===== config.mk =====
export PLATFORM = ihp-sg13g2
export DESIGN_NAME = pipelined_cla_adder_flat
export DESIGN_NICKNAME = d
export VERILOG_FILES = /design/src/rtl/pipelined_cla_adder_if.sv /design/src/rtl/pipelined_cla_adder.sv /design/src/flat_wrapper.sv
export SDC_FILE = /design/constraint.sdc
export NUM_CORES = 1
export LEC_CHECK = 0
export BUFFER_PORTS_ARGS = -buffer_cell sg13g2_buf_2
export CORE_MARGIN = 20
export CORE_UTILIZATION = 50
export DETAILED_ROUTE_END_ITERATION = 10
export GPL_TIMING_DRIVEN = 0
export PLACE_DENSITY = 0.79
export SLEW_MARGIN = 10
export SYNTH_ARGS = -nofsm -noshare
export SYNTH_HDL_FRONTEND = slang
export SYNTH_SLANG_ARGS = --single-unit

===== constraint.sdc =====
create_clock -name clk_in -period 1.06 [get_ports clk_in]
set_input_delay 0.053 -clock clk_in [delete_from_list [all_inputs] [get_ports clk_in]]
set_output_delay 0.053 -clock clk_in [all_outputs]
set_load 0.05 [all_outputs]

===== src/rtl/pipelined_cla_adder_if.sv =====
`default_nettype none
// ============================================================================
//  Module      : pipelined_cla_adder_if
//  Description : Operand/result handshake bundle for pipelined_cla_adder.
//                The master side produces operands and consumes results.
//                The slave side is the adder itself.
//  Signals     : valid_in/ready_out/a_in/b_in/c_in/sub_in  operand channel
//                valid_out/ready_in/s_out/c_out/ovf_out    result channel
//  Revision    : 1.0 - initial release
// ============================================================================
interface pipelined_cla_adder_if #(
  parameter int NUMBITS = 8
);
  logic               valid_in;
  logic               ready_out;
  logic [NUMBITS-1:0] a_in;
  logic [NUMBITS-1:0] b_in;
  logic               c_in;
  logic               sub_in;
  logic               valid_out;
  logic               ready_in;
  logic [NUMBITS-1:0] s_out;
  logic               c_out;
  logic               ovf_out;

  modport master (
    output valid_in, a_in, b_in, c_in, sub_in, ready_in,
    input  ready_out, valid_out, s_out, c_out, ovf_out
  );

  modport slave (
    input  valid_in, a_in, b_in, c_in, sub_in, ready_in,
    output ready_out, valid_out, s_out, c_out, ovf_out
  );
endinterface
`default_nettype wire


===== src/rtl/pipelined_cla_adder.sv =====
`default_nettype none
// ============================================================================
//  Module      : pipelined_cla_adder
//  Description : Pipelined carry-lookahead add/subtract unit. The NUMBITS
//                datapath is split into STAGES slices of W = NUMBITS/STAGES
//                bits; slice k is resolved by a CLA in pipeline stage k.
//                Full-rate valid/ready handshake, latency STAGES clocks.
//  Parameters  : NUMBITS  operand/result width (multiple of STAGES)
//                STAGES   pipeline depth, 1..NUMBITS
//  Ports       : clk_in    clock, rising edge
//                reset_in  synchronous active-high reset
//                bus       slave side of pipelined_cla_adder_if:
//                          valid_in/ready_out, a_in, b_in, c_in, sub_in,
//                          valid_out/ready_in, s_out, c_out, ovf_out
//  Revision    : 1.0 - initial release
// ============================================================================
module pipelined_cla_adder #(
  parameter int NUMBITS = 8,
  parameter int STAGES  = 2
) (
  input  wire logic            clk_in,
  input  wire logic            reset_in,
  pipelined_cla_adder_if.slave bus
);

  localparam int W    = NUMBITS / STAGES;
  localparam int LAST = STAGES - 1;

  logic               advance;
  logic [NUMBITS-1:0] b_eff;
  logic               c_eff;
  logic               ovf_d;
  logic               ovf_q;

  genvar k;
  generate
    for (k = 0; k < STAGES; k++) begin : g_stage
      // IN_W: operand bits still unresolved when entering this stage.
      // REM_W: operand bits that must travel on to later stages.
      localparam int IN_W  = NUMBITS - k * W;
      localparam int REM_W = IN_W - W;
      localparam int SUM_W = (k + 1) * W;

      logic [IN_W-1:0]  up_a;
      logic [IN_W-1:0]  up_b;
      logic             cin;
      logic             vin;
      logic [SUM_W-1:0] sum_new;
      logic [W-1:0]     gen;
      logic [W-1:0]     prop;
      logic [W-1:0]     sum_slice;
      logic [W:0]       carry;
      logic             la_c;
      logic             la_p;
      logic             valid_d;
      logic             valid_q;
      logic             carry_d;
      logic             carry_q;
      logic [SUM_W-1:0] sum_d;
      logic [SUM_W-1:0] sum_q;

      if (k == 0) begin : g_src
        assign up_a    = bus.a_in;
        assign up_b    = b_eff;
        assign cin     = c_eff;
        assign vin     = bus.valid_in;
        assign sum_new = sum_slice;
      end else begin : g_src
        assign up_a    = g_stage[k-1].g_ops.a_rem_q;
        assign up_b    = g_stage[k-1].g_ops.b_rem_q;
        assign cin     = g_stage[k-1].carry_q;
        assign vin     = g_stage[k-1].valid_q;
        // Finished lower slices ride along under the new one.
        assign sum_new = {sum_slice, g_stage[k-1].sum_q};
      end

      // Lookahead: every carry is expanded directly from generate/propagate
      // terms and the slice carry-in, not rippled from the previous bit.
      always_comb begin
        gen      = up_a[W-1:0] & up_b[W-1:0];
        prop     = up_a[W-1:0] ^ up_b[W-1:0];
        carry    = '0;
        la_c     = 1'b0;
        la_p     = 1'b0;
        carry[0] = cin;
        for (int i = 0; i < W; i++) begin
          la_c = gen[i];
          la_p = prop[i];
          for (int j = i - 1; j >= 0; j--) begin
            la_c = la_c | (la_p & gen[j]);
            la_p = la_p & prop[j];
          end
          carry[i+1] = la_c | (la_p & cin);
        end
        sum_slice = prop ^ carry[W-1:0];
      end

      always_comb begin
        valid_d = valid_q;
        carry_d = carry_q;
        sum_d   = sum_q;
        if (advance) begin
          valid_d = vin;
          carry_d = carry[W];
          sum_d   = sum_new;
        end
      end

      always_ff @(posedge clk_in) begin
        if (reset_in) begin
          valid_q <= 1'b0;
          carry_q <= 1'b0;
          sum_q   <= '0;
        end else begin
          valid_q <= valid_d;
          carry_q <= carry_d;
          sum_q   <= sum_d;
        end
      end

      // Upper operand bits, skewed one stage per slice.
      if (REM_W > 0) begin : g_ops
        logic [REM_W-1:0] a_rem_d;
        logic [REM_W-1:0] a_rem_q;
        logic [REM_W-1:0] b_rem_d;
        logic [REM_W-1:0] b_rem_q;

        always_comb begin
          a_rem_d = a_rem_q;
          b_rem_d = b_rem_q;
          if (advance) begin
            a_rem_d = up_a[IN_W-1:W];
            b_rem_d = up_b[IN_W-1:W];
          end
        end

        always_ff @(posedge clk_in) begin
          if (reset_in) begin
            a_rem_q <= '0;
            b_rem_q <= '0;
          end else begin
            a_rem_q <= a_rem_d;
            b_rem_q <= b_rem_d;
          end
        end
      end
    end
  endgenerate

  // Subtraction is A + ~B + ~borrow, so the carry-out reads as "no borrow".
  always_comb begin
    advance = !g_stage[LAST].valid_q || bus.ready_in;
    b_eff   = bus.sub_in ? ~bus.b_in : bus.b_in;
    c_eff   = bus.sub_in ? ~bus.c_in : bus.c_in;
  end

  // Signed overflow: carry into the MSB differs from carry out of it.
  always_comb begin
    ovf_d = ovf_q;
    if (advance) begin
      ovf_d = g_stage[LAST].carry[W] ^ g_stage[LAST].carry[W-1];
    end
  end

  always_ff @(posedge clk_in) begin
    if (reset_in) begin
      ovf_q <= 1'b0;
    end else begin
      ovf_q <= ovf_d;
    end
  end

  assign bus.ready_out = advance;
  assign bus.valid_out = g_stage[LAST].valid_q;
  assign bus.s_out     = g_stage[LAST].sum_q;
  assign bus.c_out     = g_stage[LAST].carry_q;
  assign bus.ovf_out   = ovf_q;

endmodule
`default_nettype wire

===== src/flat_wrapper.sv =====
// flat-port wrapper written by rule: the top's interface ports become plain ports
module pipelined_cla_adder_flat 
#(
  parameter int NUMBITS = 8,
  parameter int STAGES  = 2
)
  (clk_in, reset_in, bus_valid_in, bus_a_in, bus_b_in, bus_c_in, bus_sub_in, bus_ready_in, bus_ready_out, bus_valid_out, bus_s_out, bus_c_out, bus_ovf_out);
  pipelined_cla_adder_if #(.NUMBITS(NUMBITS)) bus_i ();
  input  wire logic clk_in;
  input  wire logic reset_in;
  input wire logic [$bits(bus_i.valid_in)-1:0] bus_valid_in;
  input wire logic [$bits(bus_i.a_in)-1:0] bus_a_in;
  input wire logic [$bits(bus_i.b_in)-1:0] bus_b_in;
  input wire logic [$bits(bus_i.c_in)-1:0] bus_c_in;
  input wire logic [$bits(bus_i.sub_in)-1:0] bus_sub_in;
  input wire logic [$bits(bus_i.ready_in)-1:0] bus_ready_in;
  output wire logic [$bits(bus_i.ready_out)-1:0] bus_ready_out;
  output wire logic [$bits(bus_i.valid_out)-1:0] bus_valid_out;
  output wire logic [$bits(bus_i.s_out)-1:0] bus_s_out;
  output wire logic [$bits(bus_i.c_out)-1:0] bus_c_out;
  output wire logic [$bits(bus_i.ovf_out)-1:0] bus_ovf_out;
  assign bus_i.valid_in = bus_valid_in;
  assign bus_i.a_in = bus_a_in;
  assign bus_i.b_in = bus_b_in;
  assign bus_i.c_in = bus_c_in;
  assign bus_i.sub_in = bus_sub_in;
  assign bus_i.ready_in = bus_ready_in;
  assign bus_ready_out = bus_i.ready_out;
  assign bus_valid_out = bus_i.valid_out;
  assign bus_s_out = bus_i.s_out;
  assign bus_c_out = bus_i.c_out;
  assign bus_ovf_out = bus_i.ovf_out;
  pipelined_cla_adder #(.NUMBITS(NUMBITS), .STAGES(STAGES)) u_core (.clk_in(clk_in), .reset_in(reset_in), .bus(bus_i));
endmodule

Yosys cells after proc, flatten, opt, wreduce, memory -nomap -nowiden. Cells that the tools add are included.

Output and inout port bits: 12. Bits of input ports: 22. Word-level logic and storage cells: 74. Bits in registers: 25.

Bitwise operators: 61. Multiplexer cells: 2. Reductions and logical operators: 2.

Operator list (number): $and 1x1->1 (32); $or 1x1->1 (20); $xor 4x4->4 (4); $and 4x4->4 (2); $mux 8 (1); $not 8->8 (1); $logic_not 1->1 (1); $logic_or 1x1->1 (1); $mux 1 (1); $not 1->1 (1); $xor 1x1->1 (1).

Depth between registers and ports, before layout. Gate-level depths: netlist (run 1).

Depth in word-level cells: 8. Gate-level depth with buffers: 7. Mapped depth without buffers: 6.

Least setup slack after synthesis (run 1). OpenSTA, ideal clock, no wires.

Path kind: register -> register. Start: register u_core.g_stage[1].valid_q (netlist: u_core.bus.valid_out). End: register u_core.g_stage[0].g_ops.b_rem_q[2]. Cell stages (with the launch flop): 7. Arrival: 1.134 ns. Slack: -0.199 ns. Library setup time: 0.125 ns. Clock period less this slack: 1.259 ns. Data required time: 0.935 ns. Cell sequence: dfrbpq_1 > nor2b_1 > inv_1 > buf_1 > buf_1 > nor2_1 > nor3_1.

Cells in the longest elaborated chain, start to end: 2.

Ends and longest elaborated chain: from (decl) (RTL line pipelined_cla_adder.sv:56) `logic valid_q;`; from (signal assigned) (RTL line pipelined_cla_adder.sv:115) `valid_q <= valid_d;`; $logic_not 1->1 (RTL line pipelined_cla_adder.sv:152) `advance = !g_stage[LAST].valid_q || bus.ready_in;`; $logic_or 1x1->1 (RTL line pipelined_cla_adder.sv:152); net bus_ready_out (RTL line flat_wrapper.sv:17) `output wire logic [$bits(bus_i.ready_out)-1:0] bus_ready_out;`; to (signal assigned) (RTL line pipelined_cla_adder.sv:143) `b_rem_q <= b_rem_d;`; to (decl) (RTL line pipelined_cla_adder.sv:126) `logic [REM_W-1:0] b_rem_q;`.

The timed path passes the listed nets, and every way through them passes these cells. A chain may end at the register's enable or synchronous reset.

Worst setup path in the final report (run 1).
Start: register u_core.g_stage[0].carry_q. End: register u_core.ovf_q (netlist: u_core.bus.ovf_out).

Cells in the longest elaborated chain, start to end: 3. Elaborated cells on any way between the ends: 5. Classes of those cells: 5 x bitwise.

Ends and longest elaborated chain: from (decl) (RTL line pipelined_cla_adder.sv:58) `logic carry_q;`; from (signal assigned) (RTL line pipelined_cla_adder.sv:116) `carry_q <= carry_d;`; $and 1x1->1 (RTL line pipelined_cla_adder.sv:93) `carry[i+1] = la_c | (la_p & cin);`; $or 1x1->1 (RTL line pipelined_cla_adder.sv:93); $xor 1x1->1 (*) (RTL line pipelined_cla_adder.sv:161) `ovf_d = g_stage[LAST].carry[W] ^ g_stage[LAST].carry[W-1];`; to (signal assigned) (RTL line pipelined_cla_adder.sv:169) `ovf_q <= ovf_d;`; to (decl) (RTL line pipelined_cla_adder.sv:33) `logic ovf_q;`.

Every way passes the cells marked *; elsewhere a longest branch is shown, timed or not.

==> impl_metrics.csv, run 1 <==
group,metric,value,unit
sta,setup_viol,3,
clock_network,cts-root-buf,"buf_4",
detailed_routing,via_per_inst,5.299,
sta,max_freq,892.1,MHz
detailed_routing,drc,0,
critical_path,required,1.13,ns
clock_network,path_clk_slew,0.05,ns
grt,grt_use_total,6.116,%
detailed_routing,wl,5761,um
sta,drv_fanout,0,
worst_hold_path,hp-start,"bus_a_in[4]",
place,dp_hpwl,4184,um
critical_path,crit_path_start_kind,"flop",
clock_network,tritoncts,"built",
cells_and_area,area_growth,34.96,%
clock_network,cts-buffers-inserted,5,
floorplanning,rows,18,
critical_path,worstSetupPathType,"flop to flop",
cells_and_area,ff_latch_area,0.001230,mm^2
critical_path,end_kind,"flop",
floorplanning,io_pins,34,
synthesis,ys_warn_count,1,
floorplanning,initial_core_util,54.32,%
detailed_routing,wl_metal2,3193,um
synthesis,avgSynthCellArea,14.75,um^2
worst_hold_path,hold_depth,3,
power,p_leak,103.3,nW
detailed_routing,vias,1436,
clock_network,clk_latency,0.19,ns
sta,max-slew-margin-rel,92.13,%
outcome,violations,"negative setup slack",
cells_and_area,fillCellCount,257,
floorplanning,core_area,0.004997,mm^2
detailed_routing,routed-wl-metal4,149,um
grt,antenna_found_initial,0,
floorplanning,tap_cells,0,
cells_and_area,final_core_util,73.31,%
worst_hold_path,hold_end,"u_core.g_stage[0].g_ops.a_rem_q[0]$_SDFFE_PP0P_",
grt,grt-ovfl-total,0,
sta,rsz0062_at_grt,"true",
floorplanning,chipHeight,113.7,um
power,p_per_area,617.0,mW/mm^2
synthesis,yosys.cell_types.count,25,
cells_and_area,n_antenna_cell,0,
outcome,status,"finished with violations",
critical_path,reg2reg_depth,7,
place,gp_congestion,0.5013,
detailed_routing,wl_metal3,2418,um
place,dpl_worst_slack,-0.2643,ns
floorplanning,die_w,113.7,um
sta,timing.hold.ws,0.03376,ns
detailed_routing,wl_per_cell,21.26,um
critical_path,rrSetupSlack,-0.06,ns
synthesis,synthCells,184,
cells_and_area,fin_cells,271,
sta,fin_crit,1.121,ns
critical_path,critPathMaxFanout,4,
grt,grt_pass1_wl,8640,um
place,io_buffers,32,
sta,worstMarginPinSlew,0.1973,ns
detailed_routing,drtAntennaViolNets,0,
detailed_routing,dr.first_iter.drc_count,104,
synthesis,synth_seq_cells,25,
synthesis,synth_area,0.002714,mm^2
critical_path,worstReg2RegStart,"u_core.g_stage[0].carry_q$_SDFFE_PP0P_",
critical_path,cp-startpoint,"u_core.g_stage[0].carry_q$_SDFFE_PP0P_",
synthesis,ys_seq_area_share,45.12,%
sta,final_hold_viol_count,0,
worst_hold_path,worst_hold_path_type,"input pin to flop",
clock_network,clock_path_buffers,2,
sta,setup_slack,-0.06098,ns
critical_path,arrival,1.19,ns
sta,slew_viol_final,0,
sta,period_share,105.8,%
cells_and_area,nets,292,
sta,fin_skew,0.007325,ns
cells_and_area,multi_input_area,0.001399,mm^2
detailed_routing,firstDrtPassIters,4,
grt,grt_max_degree,9,
flow_run,maxCapViolations,0,
place,dp.cells,249,
clock_network,holdBufCountCts,0,
floorplanning,die_area,0.01292,mm^2
clock_network,htree_levels,2,
power,power.total,2.260,mW
clock_network,clkSinkCount,25,
grt,grt_pass1_vias,1455,
power,vdd_ir_drop_max,0.003014,V
critical_path,reg2reg_to,"u_core.bus.ovf_out$_SDFFE_PP0P_",
cells_and_area,layout-drive-gt1-share,23.25,%
-- registers in the layout (all words and copies together), names as in the netlist --
signal and count:
u_core.g_stage.valid_q 1, u_core.g_stage.sum_q 4, u_core.bus.c_out 1, u_core.bus.s_out 8, u_core.bus.valid_out 1, u_core.g_stage.g_ops.a_rem_q 4, u_core.g_stage.g_ops.b_rem_q 4, u_core.g_stage.carry_q 1
u_core.bus.ovf_out 1
-- cell type report --
class                           count  area share (%)
Multi-Input combinational cell    141           38.19
Sequential cell                    25           33.58
Timing Repair Buffer               55           16.30
Tie cell                           25           4.953
Buffer                              9           3.318
Clock buffer                        5           1.981
Inverter                            8           1.238
Clock inverter                      3          0.4458
-- report_power, final --
group / internal, mW / total [mW] / switching [mW]
clock network: 0.183 / 0.394 / 0.210
registers: 1.38 / 1.42 / 0.0386
logic: 0.196 / 0.446 / 0.251
total: 1.76 / 2.26 / 0.500
-- kinds of logic after synthesis --
| group | share of synthesized area, % |
|---|---|
| muxes | 1.337 |
| other | 0.2674 |
| buffers and inverters | 4.880 |
| DFF | 45.12 |
| xor gates and xnor gates | 10.16 |
| and+or+nand+nor | 22.99 |
| AOI/OAI and AO/OA | 15.24 |
-- per-layer routing --
metal	vias up	part of all wire, %	global-route usage (%)
Metal1	778	-	-
Metal2	636	55	15.91
Metal3	22	42	9.350
Metal4	0	2.6	0.03788
Metal5	-	0	0
-- Yosys cell counts, drive strengths merged --
| master | instances | area share (%) |
|---|---|---|
| a21o | 3 | 1.4 |
| a21oi | 24 | 8.0 |
| a221oi | 2 | 1.1 |
| a22oi | 1 | 0.40 |
| and2 | 5 | 1.7 |
| and3 | 1 | 0.47 |
| and4 | 1 | 0.53 |
| buf | 9 | 3.3 |
| dfrbpq | 25 | 45 |
| inv | 8 | 1.6 |
| mux2 | 2 | 1.3 |
| nand2 | 27 | 7.2 |
| nand2b | 3 | 1.0 |
| nand3 | 3 | 1.0 |
| nor2 | 20 | 5.3 |
| nor2b | 3 | 1.0 |
| nor3 | 11 | 3.7 |
| o21ai | 13 | 4.3 |
| or2 | 3 | 1.1 |
| tiehi | 1 | 0.27 |
| xnor2 | 11 | 5.9 |
| xor2 | 8 | 4.3 |
-- worst max-delay path, stage by stage (launching register included) --
cell and delay [ns]:
dfrbpq_2 0.21, o21ai_1 0.16, a21oi_2 0.11, o21ai_1 0.12
o21ai_1 0.09, buf_2 0.11, mux2_1 0.13, a21oi_2 0.06
-- worst max path at each step --
stage | to | slack [ns] | cells after the start
finish | u_core.bus.ovf_out$_SDFFE_PP0P_ | -0.06 | 7
global route | u_core.bus.ovf_out$_SDFFE_PP0P_ | -0.13 | 7
CTS | u_core.bus.c_out$_SDFFE_PP0P_ | -0.03 | 7
detailed placement | u_core.g_stage[0].sum_q[3]$_SDFFE_PP0P_ | -0.26 | 8
global placement | u_core.bus.ovf_out$_SDFFE_PP0P_ | -0.10 | 6
floorplan | u_core.g_stage[0].g_ops.b_rem_q[2]$_SDFFE_PP0P_ | 0.02 | 6
-- stage by stage --
step | setup TNS (ns) | area, um^2
floorplan | 0 | 2896
global placement | -0.1806 | 3186
detailed placement | -2.291 | 3251
CTS | -0.03619 | 3525
global route | -0.3511 | 3663
finish | -0.1357 | 3663
-- placed cells by master (no fill, tap or decap), types with 3 or more instances in the layout --
master,count
tiehi,25
dfrbpq_1,22
o21ai_1,13
buf_16,3
xor2_1,8
a21oi_1,21
nand3_1,3
a21oi_2,3
xnor2_1,11
nor3_2,3
nand2b_1,3
dfrbpq_2,3
buf_1,20
buf_2,34
a21o_1,3
nand2_1,26
inv_1,10
nor3_1,8
buf_4,9
buf_8,3
and2_1,5
nor2_1,19
-- what timing repair did --
action / CTS / global route
endpoints found under the setup margin: 13 / 20
setup buffers: 12 / 5
resized for setup: 20 / 13
pin swaps: 6 / 6
No activity file was read; power rests on OpenSTA's default activity.
==> run 2: changes to the inputs <==
- CORE_UTILIZATION: 50 -> 59
- PLACE_DENSITY: 0.79 -> 0.88
- clock period: 1.06 -> 1.4 ns (I/O delays scaled with it)
==> run 2 against run 1 <==
Net effect: via count down 7.8%; clock skew down 0.0011 ns; design area down 9.6%; clock-buffer cell count unchanged; largest cell class unchanged; power down 30%; die area down 10%; the flow now finishes without violations; register-to-register slack better by 0.25 ns; final cell count down 5.2%; first-iteration DRC count down 42%; global-route usage up 0.37 points; critical path depth up 1.
==> impl_metrics.csv, run 2 (same netlist as run 1, synthesis figures left out) <==
group,metric,value,unit
critical_path,max_stage_delay,0.20,ns
sta,max_freq,825.1,MHz
detailed_routing,via_per_inst,5.152,
critical_path,worstSetupPathType,"flop to flop",
worst_hold_path,worst_hold_path_type,"input pin to flop",
sta,setup_slack,0.1880,ns
power,power.total,1.585,mW
cells_and_area,area_growth,21.99,%
clock_network,htree_levels,2,
sta,fin_skew,0.006187,ns
grt,grt-ovfl-total,0,
detailed_routing,drc,0,
clock_network,cts-root-buf,"buf_2",
grt,grt_max_degree,9,
floorplanning,initial_core_util,62.86,%
place,io_buffers,32,
critical_path,path_depth,8,
detailed_routing,dr.first_iter.drc_count,60,
critical_path,required,1.49,ns
grt,grt_pass1_vias,1324,
clock_network,cts-buffers-inserted,5,
grt,grt_pass1_wl,8049,um
clock_network,clk_latency,0.21,ns
critical_path,arrival,1.30,ns
cells_and_area,nets,278,
floorplanning,core_area,0.004318,mm^2
sta,final_hold_viol_count,0,
sta,max-slew-margin-rel,90.53,%
floorplanning,io_pins,34,
critical_path,crit_path_start_kind,"flop",
floorplanning,rows,17,
power,p_sw,349.5,uW
detailed_routing,firstDrtPassIters,4,
power,pwr-share-comb,18.3,%
power,p_int,1.235,mW
sta,slew_viol_final,0,
place,gp_congestion,0.5225,
detailed_routing,wl_per_cell,19.35,um
sta,fin_setup_tns,0,ns
cells_and_area,mostFrequentLayoutCells,"38 x buf_2, 27 x nand2_1, 25 x dfrbpq_1, 25 x tiehi, 24 x a21oi_1",
sta,fin_crit,1.212,ns
clock_network,clock_path_buffers,2,
grt,grt_use_total,6.491,%
cells_and_area,multi_input_area,0.001354,mm^2
detailed_routing,drtAntennaViolNets,0,
critical_path,worstPathCellList,"nor2b_2 > inv_1 > buf_1 > buf_2 > buf_1 > buf_1 > nand2_1 > a21oi_1",
cells_and_area,fillCellCount,205,
cells_and_area,final_common_cell,"buf_2",
floorplanning,tap_cells,0,
cells_and_area,layout-drive-gt1-share,16.34,%
critical_path,slowest_stage,"dfrbpq_1",
detailed_routing,vias,1324,
floorplanning,die_w,107.8,um
grt,antenna_found_initial,0,
sta,drv_fanout,0,
clock_network,postCtsSetupRepairBufs,0,
sta,worstMarginPinSlew,0.2374,ns
critical_path,cp_num_buf_inv,5,
critical_path,reg2reg_depth,8,
power,pwr-share-seq,67.1,%
sta,period_share,86.57,%
flow_run,maxCapViolations,0,
place,dpl_worst_slack,0.08133,ns
cells_and_area,ff_latch_area,0.001225,mm^2
floorplanning,die_area,0.01163,mm^2
sta,setup_viol,0,
outcome,status,"finished clean",
worst_hold_path,hold_depth,3,
power,p_leak,79.25,nW
critical_path,crit_top_cell,"buf_1",
critical_path,end_kind,"flop",
power,p_clk_share,14.6,%
clock_network,tritoncts,"built",
sta,rsz0062_at_grt,"false",
power,p_per_area,478.7,mW/mm^2
place,dp_hpwl,4061,um
floorplanning,chipHeight,107.8,um
clock_network,path_clk_slew,0.08,ns
critical_path,critPathMaxFanout,8,
cells_and_area,largest_register_ffs,8,
power,vdd_ir_drop_max,0.003341,V
clock_network,clkSinkCount,25,
cells_and_area,n_antenna_cell,0,
power,switching_share,22.05,%
detailed_routing,wl,4974,um
critical_path,crit_family,"buffers and inverters",
run 2: changes by cell type in the layout (fill, tap and decap cells not counted), moves of 2 or more:
| cell | delta |
|---|---|
| buf_8 | -2 |
| buf_16 | -3 |
| nor3_1 | +3 |
| buf_1 | -5 |
| a21oi_2 | -3 |
| a21oi_1 | +3 |
| dfrbpq_1 | +3 |
| buf_2 | +4 |
| nor3_2 | -3 |
| buf_4 | -8 |
| dfrbpq_2 | -3 |
run 2: repair_timing:
item / 4_1_cts / 5_1_grt
hold buffers: 0 / 0
gates resized for setup: 0 / 2
setup endpoints to repair: 0 / 9
run 2: final cells by class:
type                    instances  share of cell area (%)
plain buffers                   9                   2.685
clock buffers                   5                   1.370
clock inverters                 3                  0.4932
inverters                       8                   1.315
multi-input cells             141                   40.88
flip-flops and latches         25                   36.99
tie cells                      25                   5.479
repair buffers                 41                   10.79
run 2: worst paths after layout:
check	start	to	slack (ns)
worst min register to register	u_core.g_stage[0].sum_q[2]$_SDFFE_PP0P_	u_core.g_stage[0].sum_q[2]$_SDFFE_PP0P_	0.30
worst min-delay path	bus_a_in[4]	u_core.g_stage[0].g_ops.a_rem_q[0]$_SDFFE_PP0P_	0.03
worst max register to register	u_core.bus.valid_out$_SDFFE_PP0P_	u_core.bus.s_out[4]$_SDFFE_PP0P_	0.19
worst max-delay path	u_core.bus.valid_out$_SDFFE_PP0P_	u_core.bus.s_out[4]$_SDFFE_PP0P_	0.19
run 2: power groups by stage:
stage / registers (mW) / clock network [mW] / logic [mW]
final: 1.06 / 0.231 / 0.290
after global routing: 1.07 / 0.262 / 0.323
after CTS: 1.06 / 0.235 / 0.289
after detailed placement: 1.08 / 0 / 0.288
after global placement: 1.08 / 0 / 0.277
after floorplan: 1.13 / 0 / 0.157
run 2: per-layer routing:
| metal | global-route usage (%) | wire length (um) | up-vias |
|---|---|---|---|
| Metal1 | - | - | 750 |
| Metal2 | 17.03 | 2749 | 557 |
| Metal3 | 9.845 | 2122 | 17 |
| Metal4 | 0 | 102 | 0 |
| Metal5 | 0 | 0 | - |
run 2: stage by stage:
| stage | util [%] | instances | instance area (um^2) | hold slack, ns |
|---|---|---|---|---|
| floorplan | - | 208 | 2889 | 0.1804 |
| global placement | 73.61 | 240 | 3179 | 0.2491 |
| detailed placement | 75.13 | 249 | 3244 | 0.2511 |
| CTS | 76.55 | 257 | 3306 | 0.01907 |
| global route | 76.68 | 257 | 3311 | 0.01145 |
| finish | 76.68 | 257 | 3311 | 0.02518 |
run 2: worst reg2reg max path, stage delays in order, from the launching register on:
cell,delay (ns)
dfrbpq_1,0.20
nor2b_2,0.11
inv_1,0.06
buf_1,0.11
buf_2,0.14
buf_1,0.12
buf_1,0.19
nand2_1,0.09
a21oi_1,0.09
==> run 3: changes to the inputs <==
- CAP_MARGIN: not set -> 20
- CORE_UTILIZATION: 59 -> 35
- PLACE_DENSITY: 0.88 -> 0.57
==> run 3 against run 2 <==
Net effect: largest cell class unchanged; worst hold slack gained 0.024 ns; clock power rose by 28%; power increased by 4.7%; critical endpoint is now bus_ready_out; global-route usage down 1.8 points.
==> impl_metrics.csv, run 3 (same netlist as run 1, synthesis figures left out) <==
group,metric,value,unit
flow_run,maxCapViolations,0,
sta,fin_setup_tns,0,ns
detailed_routing,drc,0,
outcome,status,"finished clean",
clock_network,cts-root-buf,"buf_4",
floorplanning,chipHeight,128.1,um
critical_path,critPathMaxFanout,8,
critical_path,end_kind,"output pin",
critical_path,required,1.33,ns
detailed_routing,wl,5276,um
detailed_routing,drtAntennaViolNets,0,
floorplanning,rows,22,
sta,setup_viol,0,
sta,drv_fanout,0,
clock_network,tritoncts,"built",
floorplanning,core_area,0.007305,mm^2
cells_and_area,layout-drive-gt1-share,16.60,%
floorplanning,tap_cells,0,
sta,fin_crit,1.242,ns
critical_path,worstSetupPathType,"flop to output pin",
clock_network,holdBufCountCts,0,
cells_and_area,mostFrequentLayoutCells,"31 x buf_2, 27 x nand2_1, 25 x dfrbpq_1, 25 x tiehi, 24 x a21oi_1",
cells_and_area,n_antenna_cell,0,
power,p_per_area,492.2,mW/mm^2
detailed_routing,wl_per_cell,20.37,um
place,dpl-instance-area,0.003244,mm^2
sta,max_freq,805.2,MHz
grt,antenna_found_initial,0,
place,gp_congestion,0.5028,
clock_network,clkSinkCount,25,
cells_and_area,ff_latch_area,0.001225,mm^2
cells_and_area,largest_register_ffs,8,
sta,fin_skew,0.002718,ns
floorplanning,initial_core_util,37.16,%
power,p_leak,254.8,nW
floorplanning,io_pins,34,
cells_and_area,fin_cells,259,
place,io_buffers,32,
sta,final_hold_viol_count,0,
critical_path,arrival,1.17,ns
cells_and_area,final_common_cell,"buf_2",
detailed_routing,via_per_inst,5.081,
sta,rsz0062_at_grt,"false",
cells_and_area,nets,280,
sta,slew_viol_final,0,
cells_and_area,multi_input_area,0.001354,mm^2
clock_network,path_clk_slew,0.05,ns
grt,grt_pass1_wl,8409,um
grt,grt_use_total,4.688,%
place,dp_hpwl,4218,um
floorplanning,die_area,0.01640,mm^2
cells_and_area,area_growth,24.20,%
clock_network,clock_path_buffers,2,
critical_path,crit_path_start_kind,"flop",
detailed_routing,dr.first_iter.drc_count,45,
worst_hold_path,worst_hold_path_type,"input pin to flop",
grt,grt_pass1_vias,1421,
cells_and_area,fillCellCount,472,
grt,grt-ovfl-total,0,
sta,worstMarginPinSlew,0.2245,ns
place,dp.cells,249,
power,vdd_ir_drop_max,0.003010,V
clock_network,clk_latency,0.19,ns
grt,grt_max_degree,9,
power,power.total,1.659,mW
floorplanning,die_w,128.1,um
detailed_routing,vias,1316,
detailed_routing,firstDrtPassIters,4,
sta,period_share,88.71,%
clock_network,cts-buffers-inserted,5,
cells_and_area,finalInstanceArea,0.003371,mm^2
clock_network,htree_levels,2,
sta,max-slew-margin-rel,91.05,%
-- run 3: layout make-up --
class / count / area share [%]
multi-input cells: 141 / 40.15
flip-flops and latches: 25 / 36.33
repair buffers: 43 / 11.57
tie cells: 25 / 5.382
plain buffers: 9 / 2.637
clock buffers: 5 / 2.153
inverters: 8 / 1.292
clock inverters: 3 / 0.4844
-- run 3: what timing repair did --
| item | 4_1_cts | 5_1_grt |
|---|---|---|
| setup buffers | 0 | 2 |
| endpoints found under the hold margin | 0 | 0 |
| gates resized for setup | 3 | 3 |
| pin swaps | 0 | 0 |
| endpoints found under the setup margin | 1 | 1 |
| gates cloned | 0 | 0 |
-- run 3: report_power, final --
part	total (mW)	switching, mW	internal, mW
logic	0.293	0.171	0.122
registers	1.07	0.0264	1.04
clock network	0.296	0.157	0.139
total	1.66	0.355	1.30
-- run 3: stage by stage --
step | worst slack, ns | util (%) | hold WS, ns
floorplan | 0.1410 | - | 0.1804
global route | 0.01568 | 46.15 | 0.04511
CTS | 0.02662 | 45.73 | 0.04199
global placement | 0.2210 | 43.52 | 0.2493
detailed placement | 0.03753 | 44.41 | 0.2517
finish | 0.1580 | 46.15 | 0.04876
-- run 3: path summary, 6_finish.rpt --
path | cells past startpoint | end | slack (ns) | from
max | 7 | bus_ready_out | 0.16 | u_core.bus.valid_out$_SDFFE_PP0P_
min | 3 | u_core.g_stage[0].g_ops.a_rem_q[1]$_SDFFE_PP0P_ | 0.05 | bus_a_in[5]
max reg2reg | 6 | u_core.bus.ovf_out$_SDFFE_PP0P_ | 0.23 | u_core.g_stage[0].g_ops.b_rem_q[0]$_SDFFE_PP0P_
min reg2reg | 2 | u_core.bus.valid_out$_SDFFE_PP0P_ | 0.30 | u_core.g_stage[0].valid_q$_SDFFE_PP0P_
-- run 3: worst max-delay path, cell delays in order, from the launching register on --
cell      delay [ns]
dfrbpq_1        0.18
nor2b_2         0.10
inv_1           0.06
buf_1           0.12
buf_4           0.14
buf_1           0.11
buf_4           0.14
buf_4           0.14
-- run 3: layer usage --
| layer | global-route usage (%) | vias to the layer above | wire [um] |
|---|---|---|---|
| Metal1 | - | 754 | - |
| Metal2 | 10.62 | 556 | 2736 |
| Metal5 | 0 | - | 0 |
| Metal4 | 0 | 0 | 48 |
| Metal3 | 8.367 | 6 | 2491 |
